[config.mk]
export PLATFORM = ihp-sg13g2
export DESIGN_NAME = pr_write_coalescer
export DESIGN_NICKNAME = d
export VERILOG_FILES = /design/src/rtl/pr_write_coalescer.sv
export SDC_FILE = /design/constraint.sdc
export NUM_CORES = 1
export LEC_CHECK = 0
export BUFFER_PORTS_ARGS = -buffer_cell sg13g2_buf_2
export CAP_MARGIN = 25
export CORE_MARGIN = 25
export CORE_UTILIZATION = 50
export DETAILED_ROUTE_END_ITERATION = 8
export HOLD_SLACK_MARGIN = 0.05
export PLACE_DENSITY = 0.78
export SLEW_MARGIN = 20
export SYNTH_ARGS = -nofsm -noshare
export SYNTH_HDL_FRONTEND = slang
export SYNTH_SLANG_ARGS = --single-unit
[constraint.sdc]
create_clock -name clk -period 2.5 [get_ports clk]
set_input_delay 0.25 -clock clk [delete_from_list [all_inputs] [get_ports clk]]
set_output_delay 0.25 -clock clk [all_outputs]
set_load 0.01 [all_outputs]
[src/rtl/pr_write_coalescer.sv]
// Write coalescer for PageRank results: merges 8-byte words that share a
// 64-byte line into single-beat 512-bit AXI writes and tracks open B responses.
module pr_write_coalescer #(
  parameter int unsigned MAX_OUTSTANDING = 8,
  parameter int unsigned TIMEOUT         = 64
) (
  input  logic         clk,
  input  logic         reset_n,
  input  logic         in_valid,
  output logic         in_ready,
  input  logic [63:0]  in_addr,
  input  logic [63:0]  in_data,
  input  logic         flush,
  output logic         flush_done,
  output logic [15:0]  awid_m,
  output logic [63:0]  awaddr_m,
  output logic [7:0]   awlen_m,
  output logic [2:0]   awsize_m,
  output logic         awvalid_m,
  input  logic         awready_m,
  output logic [15:0]  wid_m,
  output logic [511:0] wdata_m,
  output logic [63:0]  wstrb_m,
  output logic         wlast_m,
  output logic         wvalid_m,
  input  logic         wready_m,
  input  logic [15:0]  bid_m,
  input  logic [1:0]   bresp_m,
  input  logic         bvalid_m,
  output logic         bready_m,
  output logic [7:0]   outstanding,
  output logic [31:0]  lines_written,
  output logic         bresp_err
);

  typedef enum logic [1:0] {EMPTY, FILL, ISSUE} state_t;

  localparam logic [7:0]  MAX_OUT  = 8'(MAX_OUTSTANDING);
  localparam logic [31:0] IDLE_END = 32'(TIMEOUT - 1);

  state_t      state;
  logic [57:0] tag;
  logic [63:0] lane_data [8];
  logic [7:0]  strb;
  logic [31:0] idle_cnt;
  logic        aw_pend;
  logic        w_pend;
  logic        flush_pending;

  logic [57:0] in_tag;
  logic [2:0]  in_lane;
  logic [7:0]  lane_bit;
  logic        tag_match;
  logic        accept;
  logic        aw_hs;
  logic        w_hs;
  logic        b_ok;
  logic        aw_left;
  logic        w_left;
  logic        flush_req;
  logic        line_full;
  logic        mismatch;
  logic        idle_expired;
  logic        unused_ok;

  always_comb begin
    awid_m    = '0;
    wid_m     = '0;
    awlen_m   = '0;
    awsize_m  = 3'b110;
    wlast_m   = 1'b1;
    bready_m  = 1'b1;
    awaddr_m  = {tag, 6'b0};
    unused_ok = ^{bid_m, in_addr[2:0]};
  end

  always_comb begin
    in_tag    = in_addr[63:6];
    in_lane   = in_addr[5:3];
    lane_bit  = 8'b1 << in_lane;
    tag_match = (in_tag == tag);
    case (state)
      EMPTY:   in_ready = 1'b1;
      FILL:    in_ready = tag_match;
      default: in_ready = 1'b0;
    endcase
    accept       = in_valid & in_ready;
    mismatch     = in_valid & ~tag_match;
    line_full    = &(strb | (accept ? lane_bit : 8'h00));
    idle_expired = ~accept && (idle_cnt == IDLE_END);
    flush_req    = flush | flush_pending;
    // AW is held off (never withdrawn) once the B window is full.
    awvalid_m    = aw_pend && (outstanding != MAX_OUT);
    wvalid_m     = w_pend;
    aw_hs        = awvalid_m & awready_m;
    w_hs         = wvalid_m & wready_m;
    aw_left      = aw_pend & ~aw_hs;
    w_left       = w_pend & ~w_hs;
    b_ok         = bvalid_m && (outstanding != 8'd0);
  end

  // Lane 0 occupies the MSBs; unwritten lanes are driven as zero.
  always_comb begin
    wdata_m = '0;
    wstrb_m = '0;
    for (int unsigned k = 0; k < 8; k++) begin
      wdata_m[64*(8-k)-1 -: 64] = strb[k] ? lane_data[k] : 64'd0;
      wstrb_m[8*(8-k)-1 -: 8]   = {8{strb[k]}};
    end
  end

  always_ff @(posedge clk) begin
    if (accept) lane_data[in_lane] <= in_data;
  end

  always_ff @(posedge clk) begin
    if (!reset_n) begin
      state         <= EMPTY;
      tag           <= '0;
      strb          <= '0;
      idle_cnt      <= '0;
      aw_pend       <= 1'b0;
      w_pend        <= 1'b0;
      flush_pending <= 1'b0;
      flush_done    <= 1'b0;
      outstanding   <= '0;
      lines_written <= '0;
      bresp_err     <= 1'b0;
    end else begin
      flush_done <= 1'b0;
      case ({aw_hs, b_ok})
        2'b10:   outstanding <= outstanding + 8'd1;
        2'b01:   outstanding <= outstanding - 8'd1;
        default: outstanding <= outstanding;
      endcase
      if (w_hs) lines_written <= lines_written + 32'd1;
      if (bvalid_m && (bresp_m != 2'b00)) bresp_err <= 1'b1;

      case (state)
        EMPTY: begin
          idle_cnt <= '0;
          if (accept) begin
            tag           <= in_tag;
            strb          <= lane_bit;
            state         <= FILL;
            flush_pending <= flush_req;
          end else if (flush_req && (outstanding == 8'd0)) begin
            flush_done    <= 1'b1;
            flush_pending <= 1'b0;
          end else begin
            flush_pending <= flush_req;
          end
        end
        FILL: begin
          flush_pending <= flush_req;
          if (accept) begin
            strb     <= strb | lane_bit;
            idle_cnt <= '0;
          end else begin
            idle_cnt <= idle_cnt + 32'd1;
          end
          if (mismatch || line_full || flush_req || idle_expired) begin
            state    <= ISSUE;
            aw_pend  <= 1'b1;
            w_pend   <= 1'b1;
            idle_cnt <= '0;
          end
        end
        ISSUE: begin
          flush_pending <= flush_req;
          aw_pend       <= aw_left;
          w_pend        <= w_left;
          if (!aw_left && !w_left) begin
            strb  <= '0;
            state <= EMPTY;
          end
        end
        default: state <= EMPTY;
      endcase
    end
  end

endmodule

Word level (Yosys, flattened, before mapping):

Memories as Yosys holds them, arrays and structs flattened.
Index checks and enable logic that the tools add are counted.

* memory bits (writable): 512
* register bits: 145
* memories: 1

Memories
* lane_data: depth 8, bits a word 64, rd ports 8, clocked after Yosys merged registers in 0, write ports 1, RTL line 43 `logic [63:0] lane_data [8];`

* $add $sub $neg: 4
* equality and inequality tests: 11
* multiplexer cells: 31
* reduce and logical (&&, ||, !) cells: 27
* shift-type cells: 1
* bitwise gates (word level): 15

Operators by type and width (count)
* 2-to-1 mux 64 bit: 8
* adder 32 x 1 -> 32 bit (second input constant): 2
* 2-to-1 mux 32 bit: 2
* one-hot mux 32 bit (2 select lines): 1
* == test 58 bit: 1
* == test 32 x 6 -> 1 bit (second input constant): 1
* 2-to-1 mux 8 bit: 4
* one-hot mux 8 bit (3 select lines): 1
* OR 8 bit: 2
* one-hot mux 8 bit (2 select lines): 1
* nonzero test 2 bit: 5
* adder 8 x 1 -> 8 bit (second input constant): 1
* zero test 8 bit: 1
* inequality test 2 bit (second input constant): 4
* inequality test 8 x 4 -> 1 bit (second input constant): 1
* one-hot mux 1 bit (2 select lines): 4
* AND reduction 8 bit: 1
* nonzero test 8 bit: 1
* << shifter 1 x 3 -> 8 bit (first input constant): 1
* subtractor 8 x 1 -> 8 bit (second input constant): 1
* bitwise AND 1 bit: 6
* logical AND 1 bit: 6
* 2-to-1 mux 1 bit: 6
* 2-to-1 mux 2 bit: 3
* other kinds (14): 25

Depth between registers and ports, before layout:

Gate-level depths: netlist of the first run.

* depth after elaboration: 11
* gate-level depth with buffers: 12
* gate-level depth less buffers: 8

Worst setup path after synthesis of the first run:

Ideal clock, no wire load.

* path kind: input port to flip-flop
* start: input port wready_m
* end: register lines_written[31]
* data arrival time: 1.618 ns
* stages: 12
* setup slack: 0.762 ns
* required time: 2.380 ns
* library setup time: 0.120 ns
* cells stage by stage: buf_8 -> nand4_1 -> buf_4 -> nor4_2 -> nand4_1 -> buf_2 -> or4_1 -> buf_4 -> nor2_2 -> nand4_1 -> xor2_1 -> nor2_2

* cells in the longest elaborated chain, start to end: 1

RTL lines
* start: declaration: RTL line 26 `input logic wready_m,`
* bitwise AND 1 bit: RTL line 96 `w_hs = wvalid_m & wready_m;`
* end signal: assignment: RTL line 136 `if (w_hs) lines_written <= lines_written + 32'd1;`
* end: declaration: RTL line 32 `output logic [31:0] lines_written,`

No other way between the ends.
A chain may end at the register's enable or synchronous reset.

Worst setup path after layout of the first run:

* start: input port in_addr[10]
* end: memory lane_data[5][54]

* cells in the longest elaborated chain, start to end: 5

RTL lines
* start: declaration: RTL line 11 `input logic [63:0] in_addr,`
* == test 58 bit: RTL line 81 `tag_match = (in_tag == tag);`
* one-hot mux 1 bit (2 select lines): RTL line 82 `case (state)`
* bitwise AND 1 bit: RTL line 87 `accept = in_valid & in_ready;`
* 2-to-1 mux 1 bit: RTL line 113 `if (accept) lane_data[in_lane] <= in_data;`
* 2-to-1 mux 1 bit (implied by the code): RTL line 113
* end: declaration: RTL line 43

No other way between the ends.

==> summary.md, run 1 <==
| Metric | Value |
|---|---|
| Seq pwr share | `0.591` |
| DRC Markers | `0` |
| Post-synth top cells | `dfrbpq_1, and2_1, mux2_1` |
| Status | `complete, but fails checks` |
| Minimum clock period | `between 2 and 2.5 ns` |
| Dpl ws | `just under 0.09 ns` |
| Layout area overhead | `31.2%` |
| Worst path max stage delay | `~0.38 ns` |
| Seq cells post-synth | `roughly 660` |
| Cell mode on critical path | `buf_2` |
| Reg2reg end | `lane_data[5][54]` |
| Sequential area share after synthesis | `0.573` |
| Detailed router's first-iteration violation count | `1,369` |
| GR Util Metal3 | `0.204` |
| Synthesized cell area | `56,200 sq um` |
| # Max-Cap Violations | `0` |
| Drt total wl | `between 100,000 and 150,000 um` |
| Gr ovfl total | `0` |
| Unrepaired setup endpoints after global routing | `no` |
| Number of buffers created by CTS | `100` |
| Flop2flop setup slack | `0.33 ns` |
| Setup Skew | `approximately 0.034 ns` |
| Routed wire per std cell | `between 30 and 40 um` |
| Overall power | `between 30 and 40 mW` |
| Synth Flop Type | `dfrbpq_1` |
| Period utilisation layout | `0.927` |
| Max Freq | `431 MHz` |
| Logic gate share of total power | `0.089` |
| Clock sinks | `between 600 and 700` |
| Later-pin clock latency in the skew report | `0.36 ns` |
| Fill cells | `just over 5,000` |
| Fin nets | `between 4,000 and 5,000` |
| Placer's final routability congestion estimate | `approximately 0.65` |
| Unique masters post-synth | `35` |
| Setup TNS Final | `0 ns` |
| DP HPWL | `119,000 um` |
| Crit path capture type | `flip-flop` |
| Vias in the first global route | `23,740` |
| Leak pwr | `around 2900 nW` |
| CTS root buf | `buf_16` |
| Busiest grt layer | `Metal2` |
| GRT Metal4 Usage | `0.00308` |
| Synth Warn # | `1` |
| HP Class | `input port to flip-flop` |
| Required @ worst endpoint | `2.72 ns` |
| DIE AREA | `between 100,000 and 150,000 sq um` |
| Port buffer count | `between 800 and 900` |
| Via/cell ratio | `about 5.4` |
| Synth Instances | `2,754` |
| Worst r2r path cells | `11` |
| Worst-path cell chain | `dlygate4sd3_1 -> buf_2 -> xnor2_1 -> nand4_1 -> nor4_1 -> nand4_1 -> buf_2 -> nand2_1 -> buf_1 -> nand3_1 -> buf_2 -> buf_1 -> mux2_1` |
| Relative slew slack | `0.835` |
| Crit path kind | `input port to flip-flop` |
| Initial antenna violation count | `0` |
| # rows | `88` |
| Pin count of the biggest net entering global routing | `17` |
| Tot GR Track Use | `0.127` |
| Via Count | `approximately 23,000` |
| Share of the synthesized area in the top cell type | `0.573` |
| Core area | `~110,000 sq um` |
| First-pass GRT wire length | `208,000 um` |
| Critical-path top delay cell | `dlygate4sd3_1` |
| Synth Area per Inst | `roughly 20 sq um` |
| Internal Pwr Total | `around 26 mW` |
| Cell area power density | `about 420 nW/um^2` |
| Initial Utilization | `0.505` |
| CP arrival | `between 2 and 3 ns` |
| Grt Metal2 use | `0.310` |
| Final antenna-violating net count | `0` |
| Switching pwr | `between 5 and 6 mW` |
| Failing checks | `fanout limit` |
| CTS clk-pin slew, worst paths | `about 0.02 ns` |
| RR Startpoint | `tag[12]` |
| Sw Ratio | `0.173` |
| Post-cts repair resize count | `0` |
| Slew Limit Fails | `0` |
| Max Root-Sink Buffers | `3` |
| Antenna Cells | `0` |
| CP startpoint kind | `input port` |
| Hold Crit Depth | `3` |
| Clock Power Share | `0.320` |
| Synth area leader | `dfrbpq_1` |
| Worst-margin pin slew | `~0.41 ns` |
| Share of cells above drive strength 1 | `0.228` |
| Hold path startpoint | `in_addr[7]` |
| Die width | `between 300 and 400 um` |
| Die H | `slightly below 400 um` |
| Final hold violations | `0` |
| Tap cells | `0` |
| Top-count cell post-synth | `dfrbpq_1` |
| DR pass1 iterations | `5` |
| Crit Path Max Fanout | `8` |
| H-tree depth | `4` |
| Setup slack after layout | `0.181 ns` |
| Io pins | `~880` |
| Setup-failing EPs final | `0` |
| Max-fanout violation count | `1` |
| Clock tree from TritonCTS | `done` |
| Maximum vdd drop | `between 10,000 and 15,000 uV` |
| Hold Crit Endpoint | `tag[1]` |
| Synth top area cells | `dfrbpq_1, mux2_1, and2_1` |
-- kinds of logic after synthesis --
| kind of cell | count (synthesis) | synth area share |
|---|---|---|
| flops | 657 | 0.573 |
| compound gates | 142 | 0.0246 |
| buf+inv | 414 | 0.0623 |
| xor+xnor | 113 | 0.0292 |
| other cells | 2 | 0.000258 |
| mux | 513 | 0.166 |
| simple gates | 913 | 0.145 |
-- area by class of cell --
type / instances / area, sq um / area share
sequential: 657 / 32200 / 0.437
inverter: 31 / 169 / 0.00229
clock inverter: 1 / 5.44 / 0.0000738
multi-input combinational: 1681 / 20500 / 0.278
clock buffer: 114 / 5170 / 0.0702
tie: 708 / 5140 / 0.0697
timing repair buffer: 1132 / 10600 / 0.144
-- worst max-delay path, delay by kind of cell --
kind | cells | cell delay (ns)
XOR/XNOR | 1 | 0.09
buffers and inverters | 6 | 1.13
multiplexers | 1 | 0.17
AND/OR/NAND/NOR | 5 | 0.89
-- flip-flops by register name, summed over array words and instances, names as in the netlist, 2 cells and up --
signal / count
outstanding: 8
lines_written: 32
tag: 58
state: 2
strb: 8
idle_cnt: 32
lane_data: 512
-- per-stage QoR --
step	utilization	area, sq um	hold WS [ns]	std cells
4_1_cts	0.658	73300	0.0502	4295
2_1_floorplan	-	61300	0.265	3460
3_3_place_gp	0.606	67400	0.274	4138
5_1_grt	0.662	73700	0.0526	4324
6_report	0.662	73700	0.106	4324
3_5_place_dp	0.606	67400	0.282	4138
-- how the worst max path moves through the flow --
stage                startpoint                 to  slack, ns  depth (start not counted)
finish              in_addr[10]   lane_data[5][54]       0.18                         13
detailed placement  in_addr[30]   lane_data[1][12]       0.09                         10
global placement     in_addr[8]   lane_data[1][27]       0.15                         10
global route         in_addr[8]   lane_data[5][58]       0.05                         13
CTS                  in_addr[8]   lane_data[1][18]       0.08                         11
floorplan              wready_m  lines_written[31]       0.76                         12
-- per-layer routing --
metal | routed length [um] | share of wire | vias up
Metal1 | - | - | 11900
Metal2 | 79100 | 0.53 | 10774
Metal3 | 66800 | 0.45 | 490
Metal4 | 3750 | 0.025 | 8
Metal5 | 64 | 0.00043 | -
-- power groups by stage --
stage,sequential (mW),combinational (mW),clock [mW]
after global placement,18.3,2.55,0
after global routing,18.4,3.00,10.3
final,18.2,2.76,9.87
after CTS,18.2,2.70,9.90
after detailed placement,18.3,2.63,0
after floorplan,17.9,1.97,0
-- placed cells by master (no fill, tap or decap), types with 7 or more instances in the layout --
cell,netlist,layout
and4_1,7,7
o21ai_1,19,19
nor2_1,63,63
buf_2,16,837
xnor2_1,90,90
tiehi,1,661
and3_1,8,8
or3_1,10,10
and2_1,537,537
a221oi_1,11,11
nand2b_1,10,10
nor2b_1,9,9
nor4_1,12,12
dfrbpq_1,657,657
buf_16,0,114
nor3_1,16,16
inv_1,31,32
buf_4,45,18
buf_1,310,203
a21oi_1,100,100
mux2_1,513,513
tielo,1,47
xor2_1,23,23
dlygate4sd3_1,0,68
nand4_1,33,33
nand2_1,165,165
nand3_1,26,26
-- what timing repair did --
action / CTS / global route
setup buffers: 0 / 3
endpoints found under the setup margin: 0 / 64
hold buffers: 42 / 26
endpoints found under the hold margin: 42 / 121
(Power assumes the default switching activity.)
==> inputs of run 2 (changes only) <==
ABC_AREA = 1   (was default)
HOLD_SLACK_MARGIN = 0.12   (was 0.05)
==> summary.md, run 2 <==
| Metric | Value |
|---|---|
| Largest register FFs | `between 500 and 600` |
| Sequential area share after synthesis | `0.565` |
| Share of cells above drive strength 1 | `0.196` |
| Synth Instances | `3,278` |
| Port buffer count | `~810` |
| CTS root buf | `buf_16` |
| Gr ovfl total | `0` |
| Worst r2r path cells | `14` |
| Synth Flop Type | `dfrbpq_1` |
| Setup-failing EPs final | `4` |
| Final antenna-violating net count | `0` |
| Seq pwr share | `0.589` |
| Dpl ws | `-0.0199 ns` |
| Unique masters post-synth | `31` |
| Leak pwr | `around 2900 nW` |
| Sw Ratio | `0.175` |
| Clock Power Share | `0.321` |
| First-pass GRT wire length | `approximately 210,000 um` |
| Worst-path cell chain | `dlygate4sd3_1 -> buf_2 -> xnor2_1 -> nand2_1 -> nor3_1 -> nand3_1 -> nor2_1 -> nand3_1 -> nand2_2 -> buf_1 -> nand3_1 -> buf_1 -> buf_2 -> buf_2 -> buf_1 -> mux2_1` |
| Reg with most FFs | `lane_data` |
| Status | `complete, but fails checks` |
| Post-synth top cells | `dfrbpq_1, inv_1, nand2_1` |
| Antenna Cells | `0` |
| Setup slack after layout | `-0.00305 ns` |
| RR Startpoint | `tag[39]` |
| Worst path buffer plus inverter count | `7` |
| Crit path kind | `input port to flip-flop` |
| Tot GR Track Use | `0.128` |
| Fill cells | `slightly above 5,000` |
| Maximum vdd drop | `10,300 uV` |
| CP top delay family | `buffers and inverters` |
| Top-count cell post-synth | `dfrbpq_1` |
| Logic gate share of total power | `0.090` |
| CP arrival | `2.74 ns` |
| Later-pin clock latency in the skew report | `roughly 0.37 ns` |
| Placer's final routability congestion estimate | `0.641` |
| Switching pwr | `around 5.4 mW` |
| Fin nets | `between 5,000 and 6,000` |
| Minimum hold slack | `about 0.22 ns` |
| Initial antenna violation count | `0` |
| Hold Crit Endpoint | `lane_data[7][54]` |
| Via Count | `25,546` |
| Relative slew slack | `0.840` |
| Synth Area per Inst | `between 15 and 20 sq um` |
| Most frequent cells in the layout | `buf_2, tiehi, dfrbpq_1` |
| Drt total wl | `around 160,000 um` |
| Synth area leader | `dfrbpq_1` |
| Crit path capture type | `flip-flop` |
| Seq cells post-synth | `about 660` |
| Hold path startpoint | `in_data[54]` |
| Vias in the first global route | `25,492` |
| Clock sinks | `about 660` |
| Max Root-Sink Buffers | `3` |
| DRC Markers | `0` |
| Cell area power density | `roughly 400 nW/um^2` |
| CP startpoint kind | `input port` |
| Register Area | `approximately 32,000 sq um` |
| Multi-input logic area | `18,600 sq um` |
| Reg2reg end | `lane_data[7][25]` |
| # Max-Cap Violations | `0` |
| Clock tree from TritonCTS | `done` |
| Synth top area cells | `dfrbpq_1, mux2_1, nand2_1` |
| Overall power | `~30 mW` |
| Initial Utilization | `0.508` |
| Layout area overhead | `33.7%` |
| Crit Path Max Fanout | `8` |
| Flop2flop setup slack | `~0.14 ns` |
| Commonest non-fill, non-tap cell in the layout | `buf_2` |
| Synthesized cell area | `56,900 sq um` |
| Hold Crit Depth | `2` |
| CTS clk-pin slew, worst paths | `about 0.020 ns` |
| Number of buffers created by CTS | `100` |
| Routed wire per std cell | `31.5 um` |
| Failing checks | `fanout limit, setup timing` |
| Critical-path top delay cell | `dlygate4sd3_1` |
| Required @ worst endpoint | `between 2 and 3 ns` |
| Detailed router's first-iteration violation count | `between 1,500 and 2,000` |
| Largest registers | `lane_data x512, tag x58` |
| HP Class | `input port to flip-flop` |
| Io pins | `883` |
| DP HPWL | `roughly 120,000 um` |
| Slew Limit Fails | `0` |
| Internal Pwr Total | `roughly 25 mW` |
| Max Freq | `400 MHz` |
| Core area | `~110,000 sq um` |
| Setup Skew | `approximately 0.047 ns` |
| DIE AREA | `150,000 sq um` |
| Period utilisation layout | `1.00` |
| Die H | `about 390 um` |
| Worst-margin pin slew | `between 0.4 and 0.5 ns` |
| Share of the synthesized area in the top cell type | `0.565` |
| Via/cell ratio | `between 5 and 6` |
| H-tree depth | `4` |
| DR pass1 iterations | `5` |
| Worst path max stage delay | `roughly 0.38 ns` |
| Tap cells | `0` |
| Die width | `roughly 390 um` |
| # rows | `a little under 90` |
| Pin count of the biggest net entering global routing | `17` |
| Minimum clock period | `between 2 and 3 ns` |
| Synth Warn # | `1` |
| Max-fanout violation count | `1` |
| Final hold violations | `0` |
run 2: how the worst max path moves through the flow:
stage / startpoint / endpoint / slack [ns] / depth (start not counted)
after detailed placement: in_addr[8] / lane_data[7][25] / -0.02 / 15
after global placement: in_addr[8] / idle_cnt[11] / -0.007 / 20
final: in_addr[7] / lane_data[7][25] / -0.003 / 16
after CTS: in_addr[46] / idle_cnt[9] / 0.03 / 22
after floorplan: wready_m / lines_written[26] / 0.67 / 13
after global routing: lines_written[1] / lines_written[26] / -0.05 / 13
run 2: worst reg2reg max path: cells and delay by family (launching register included):
family,cells,stage delay [ns]
xor gates and xnor gates,1,0.15
buffers and inverters,5,0.76
DFF,1,0.21
muxes,1,0.19
and+or+nand+nor,7,0.98
run 2: metal layers:
| metal | track usage | routed length [um] | vias up |
|---|---|---|---|
| Metal5 | 0 | 31 | - |
| Metal4 | 0.00516 | 6330 | 10 |
| Metal3 | 0.208 | 69500 | 710 |
| Metal2 | 0.309 | 80000 | 11726 |
| Metal1 | - | - | 13100 |
run 2: final cells by class:
class	instances	share of cell area
clock buffer	114	0.0679
clock inverter	1	0.0000715
inverter	643	0.0460
multi-input combinational	1616	0.245
sequential	657	0.423
tie	708	0.0675
timing repair buffer	1216	0.151
run 2: cells by family (layout without fill, tap and decap cells):
logic type,after synthesis,in the layout,share of synthesized area
AO/OA/AOI/OAI,204,204,0.0330
XOR/XNOR,65,65,0.0166
buffers and inverters,1003,1974,0.107
flip-flops,657,657,0.565
multiplexers,512,512,0.163
other,2,708,0.000255
AND/OR/NAND/NOR,835,835,0.114
run 2: power groups by stage:
| stage | registers [mW] | logic, mW | clock network [mW] |
|---|---|---|---|
| 2_1_floorplan | 17.8 | 1.85 | 0 |
| 3_3_place_gp | 18.1 | 2.45 | 0 |
| 3_5_place_dp | 18.2 | 2.55 | 0 |
| 4_1_cts | 18.1 | 2.65 | 9.87 |
| 5_1_grt | 18.3 | 3.01 | 10.3 |
| 6_report | 18.1 | 2.75 | 9.84 |
run 2: stage by stage:
stage,setup TNS [ns],util,area (sq um),cells
finish,-0.00735,0.679,76100,4955
global route,-1.11,0.679,76100,4955
CTS,0,0.670,75000,4875
detailed placement,-0.133,0.613,68700,4688
global placement,-0.0362,0.613,68700,4688
floorplan,0,-,62100,3984
run 2: timing repair:
action                                 CTS  global route
endpoints found under the hold margin   94           300
resized for setup                        0             9
hold buffers                            72            52
setup endpoints to repair                0           214
setup buffers                            0            28
==> inputs of run 3 (changes only) <==
CORE_MARGIN = 20   (was 25)
==> summary.md, run 3 (synthesized netlist as in run 2, its figures left out) <==
| Metric | Value |
|---|---|
| Status | `complete, but fails checks` |
| Failing checks | `fanout limit` |
| CTS clk-pin slew, worst paths | `around 0.020 ns` |
| Required @ worst endpoint | `approximately 2.7 ns` |
| First-pass GRT wire length | `208,000 um` |
| Later-pin clock latency in the skew report | `~0.36 ns` |
| Minimum clock period | `2.45 ns` |
| Tot GR Track Use | `0.130` |
| GR Util Metal3 | `0.205` |
| Drt total wl | `149,000 um` |
| Slew Limit Fails | `0` |
| Final antenna-violating net count | `0` |
| Largest registers | `lane_data x512, tag x58` |
| Port buffer count | `between 800 and 900` |
| CP startpoint kind | `input port` |
| DIE AREA | `~140,000 sq um` |
| Io pins | `~880` |
| Final hold violations | `0` |
| Fin nets | `slightly above 5,000` |
| Clock sinks | `approximately 660` |
| Relative slew slack | `0.861` |
| DP HPWL | `around 120,000 um` |
| Placer's final routability congestion estimate | `0.625` |
| Placed cell area | `between 60,000 and 70,000 sq um` |
| Detailed router's first-iteration violation count | `around 1,400` |
| Via/cell ratio | `roughly 5.2` |
| H-tree depth | `4` |
| Layout area overhead | `33.0%` |
| Die H | `roughly 380 um` |
| CP arrival | `roughly 2.7 ns` |
| Crit path kind | `input port to flip-flop` |
| Setup-failing EPs final | `0` |
| Initial Utilization | `0.508` |
| Wire length on Metal2 | `77,300 um` |
| Total length of routed Metal4 wires | `6420 um` |
| Vias in the first global route | `approximately 25,000` |
| Busiest grt layer | `Metal2` |
| Worst r2r path cells | `15` |
| Maximum vdd drop | `about 10000 uV` |
| Initial antenna violation count | `0` |
| # rows | `between 80 and 90` |
| Dpl cells | `4,684` |
| Period utilisation layout | `0.978` |
| DRC Markers | `0` |
| Number of buffers created by CTS | `100` |
| Reg with most FFs | `lane_data` |
| # Max-Cap Violations | `0` |
| Minimum hold slack | `approximately 0.2 ns` |
| Setup TNS Final | `0 ns` |
| Commonest non-fill, non-tap cell in the layout | `buf_2` |
| GRT Metal4 Usage | `0.00333` |
| Max Freq | `around 410 MHz` |
| Pin count of the biggest net entering global routing | `17` |
| Worst-margin pin slew | `around 0.35 ns` |
| Cell area power density | `just over 400 nW/um^2` |
| Routed wire per std cell | `slightly above 30 um` |
| Tap cells | `0` |
| Post-route cell area | `about 76,000 sq um` |
| CTS root buf | `buf_16` |
| Overall power | `just over 30 mW` |
| Fill cells | `slightly above 5,000` |
| Metal3 routed WL | `65,200 um` |
| Die width | `about 380 um` |
| Most frequent cells in the layout | `buf_2, tiehi, dfrbpq_1` |
| Max Root-Sink Buffers | `3` |
| DR pass1 iterations | `5` |
| Crit Path Max Fanout | `8` |
| Gr ovfl total | `0` |
| Fin cells | `4,912` |
| Share of cells above drive strength 1 | `0.200` |
| Setup Skew | `0.0305 ns` |
| Max-fanout violation count | `1` |
| Clock tree from TritonCTS | `done` |
| Hold Crit Depth | `2` |
| Leak pwr | `2860 nW` |
| Grt Metal2 use | `0.325` |
| Core area | `112,000 sq um` |
| Largest register FFs | `between 500 and 600` |
| HP Class | `input port to flip-flop` |
| Antenna Cells | `0` |
| Via Count | `about 26,000` |
| Crit path capture type | `flip-flop` |
==> run 3: cell count changes in the layout (fill, tap and decap cells not counted), sizes merged <==
cell and delta:
buf -29, dlygate4sd3 -14
==> run 3: critical path, stage by stage <==
cell           delay [ns]
dlygate4sd3_1        0.38
buf_2                0.09
xor2_1               0.10
nor2_1               0.08
nand3_1              0.09
nor3_1               0.10
nand2_1              0.11
nor2_2               0.11
buf_2                0.11
nand3_1              0.11
nand2_2              0.14
buf_1                0.10
nand3_1              0.09
buf_2                0.21
buf_4                0.16
buf_1                0.23
mux2_1               0.19
==> run 3: worst paths after layout <==
path / from / to / slack, ns
setup / recovery: in_addr[40] / lane_data[4][55] / 0.05
hold / removal: in_data[58] / lane_data[4][58] / 0.20
setup reg to reg: tag[41] / lane_data[4][55] / 0.19
hold reg to reg: aw_pend / aw_pend / 0.29
==> run 3: repair_timing <==
action	4_1_cts	5_1_grt
hold buffers	87	23
setup buffers	0	3
gates resized for setup	1	13
endpoints found under the setup margin	1	149
pin swaps	0	4
hold endpoints to repair	158	99
gates cloned	0	0
==> run 3: report_power, final <==
part	switching [mW]	internal (mW)
Combinational	1.19	1.53
Clock	3.21	6.61
Sequential	0.912	17.2
==> run 3: routing by layer <==
layer,up-vias,share of wire
Metal1,13014,-
Metal2,11816,0.52
Metal3,733,0.44
Metal4,6,0.043
Metal5,-,0.00011
==> run 3: final cells by class <==
type | count | area, sq um | share of cell area
clock buffer | 114 | 5170 | 0.0683
clock inverter | 1 | 5.44 | 0.0000719
inverter | 643 | 3500 | 0.0462
multi-input combinational | 1616 | 18600 | 0.246
sequential | 657 | 32200 | 0.425
tie | 708 | 5140 | 0.0678
timing repair buffer | 1173 | 11100 | 0.147
==> run 3: per-stage QoR <==
step,util,setup slack [ns]
finish,0.676,0.0547
global route,0.676,-0.0208
global placement,0.613,0.00684
detailed placement,0.613,-0.0441
floorplan,-,0.671
CTS,0.672,0.0288
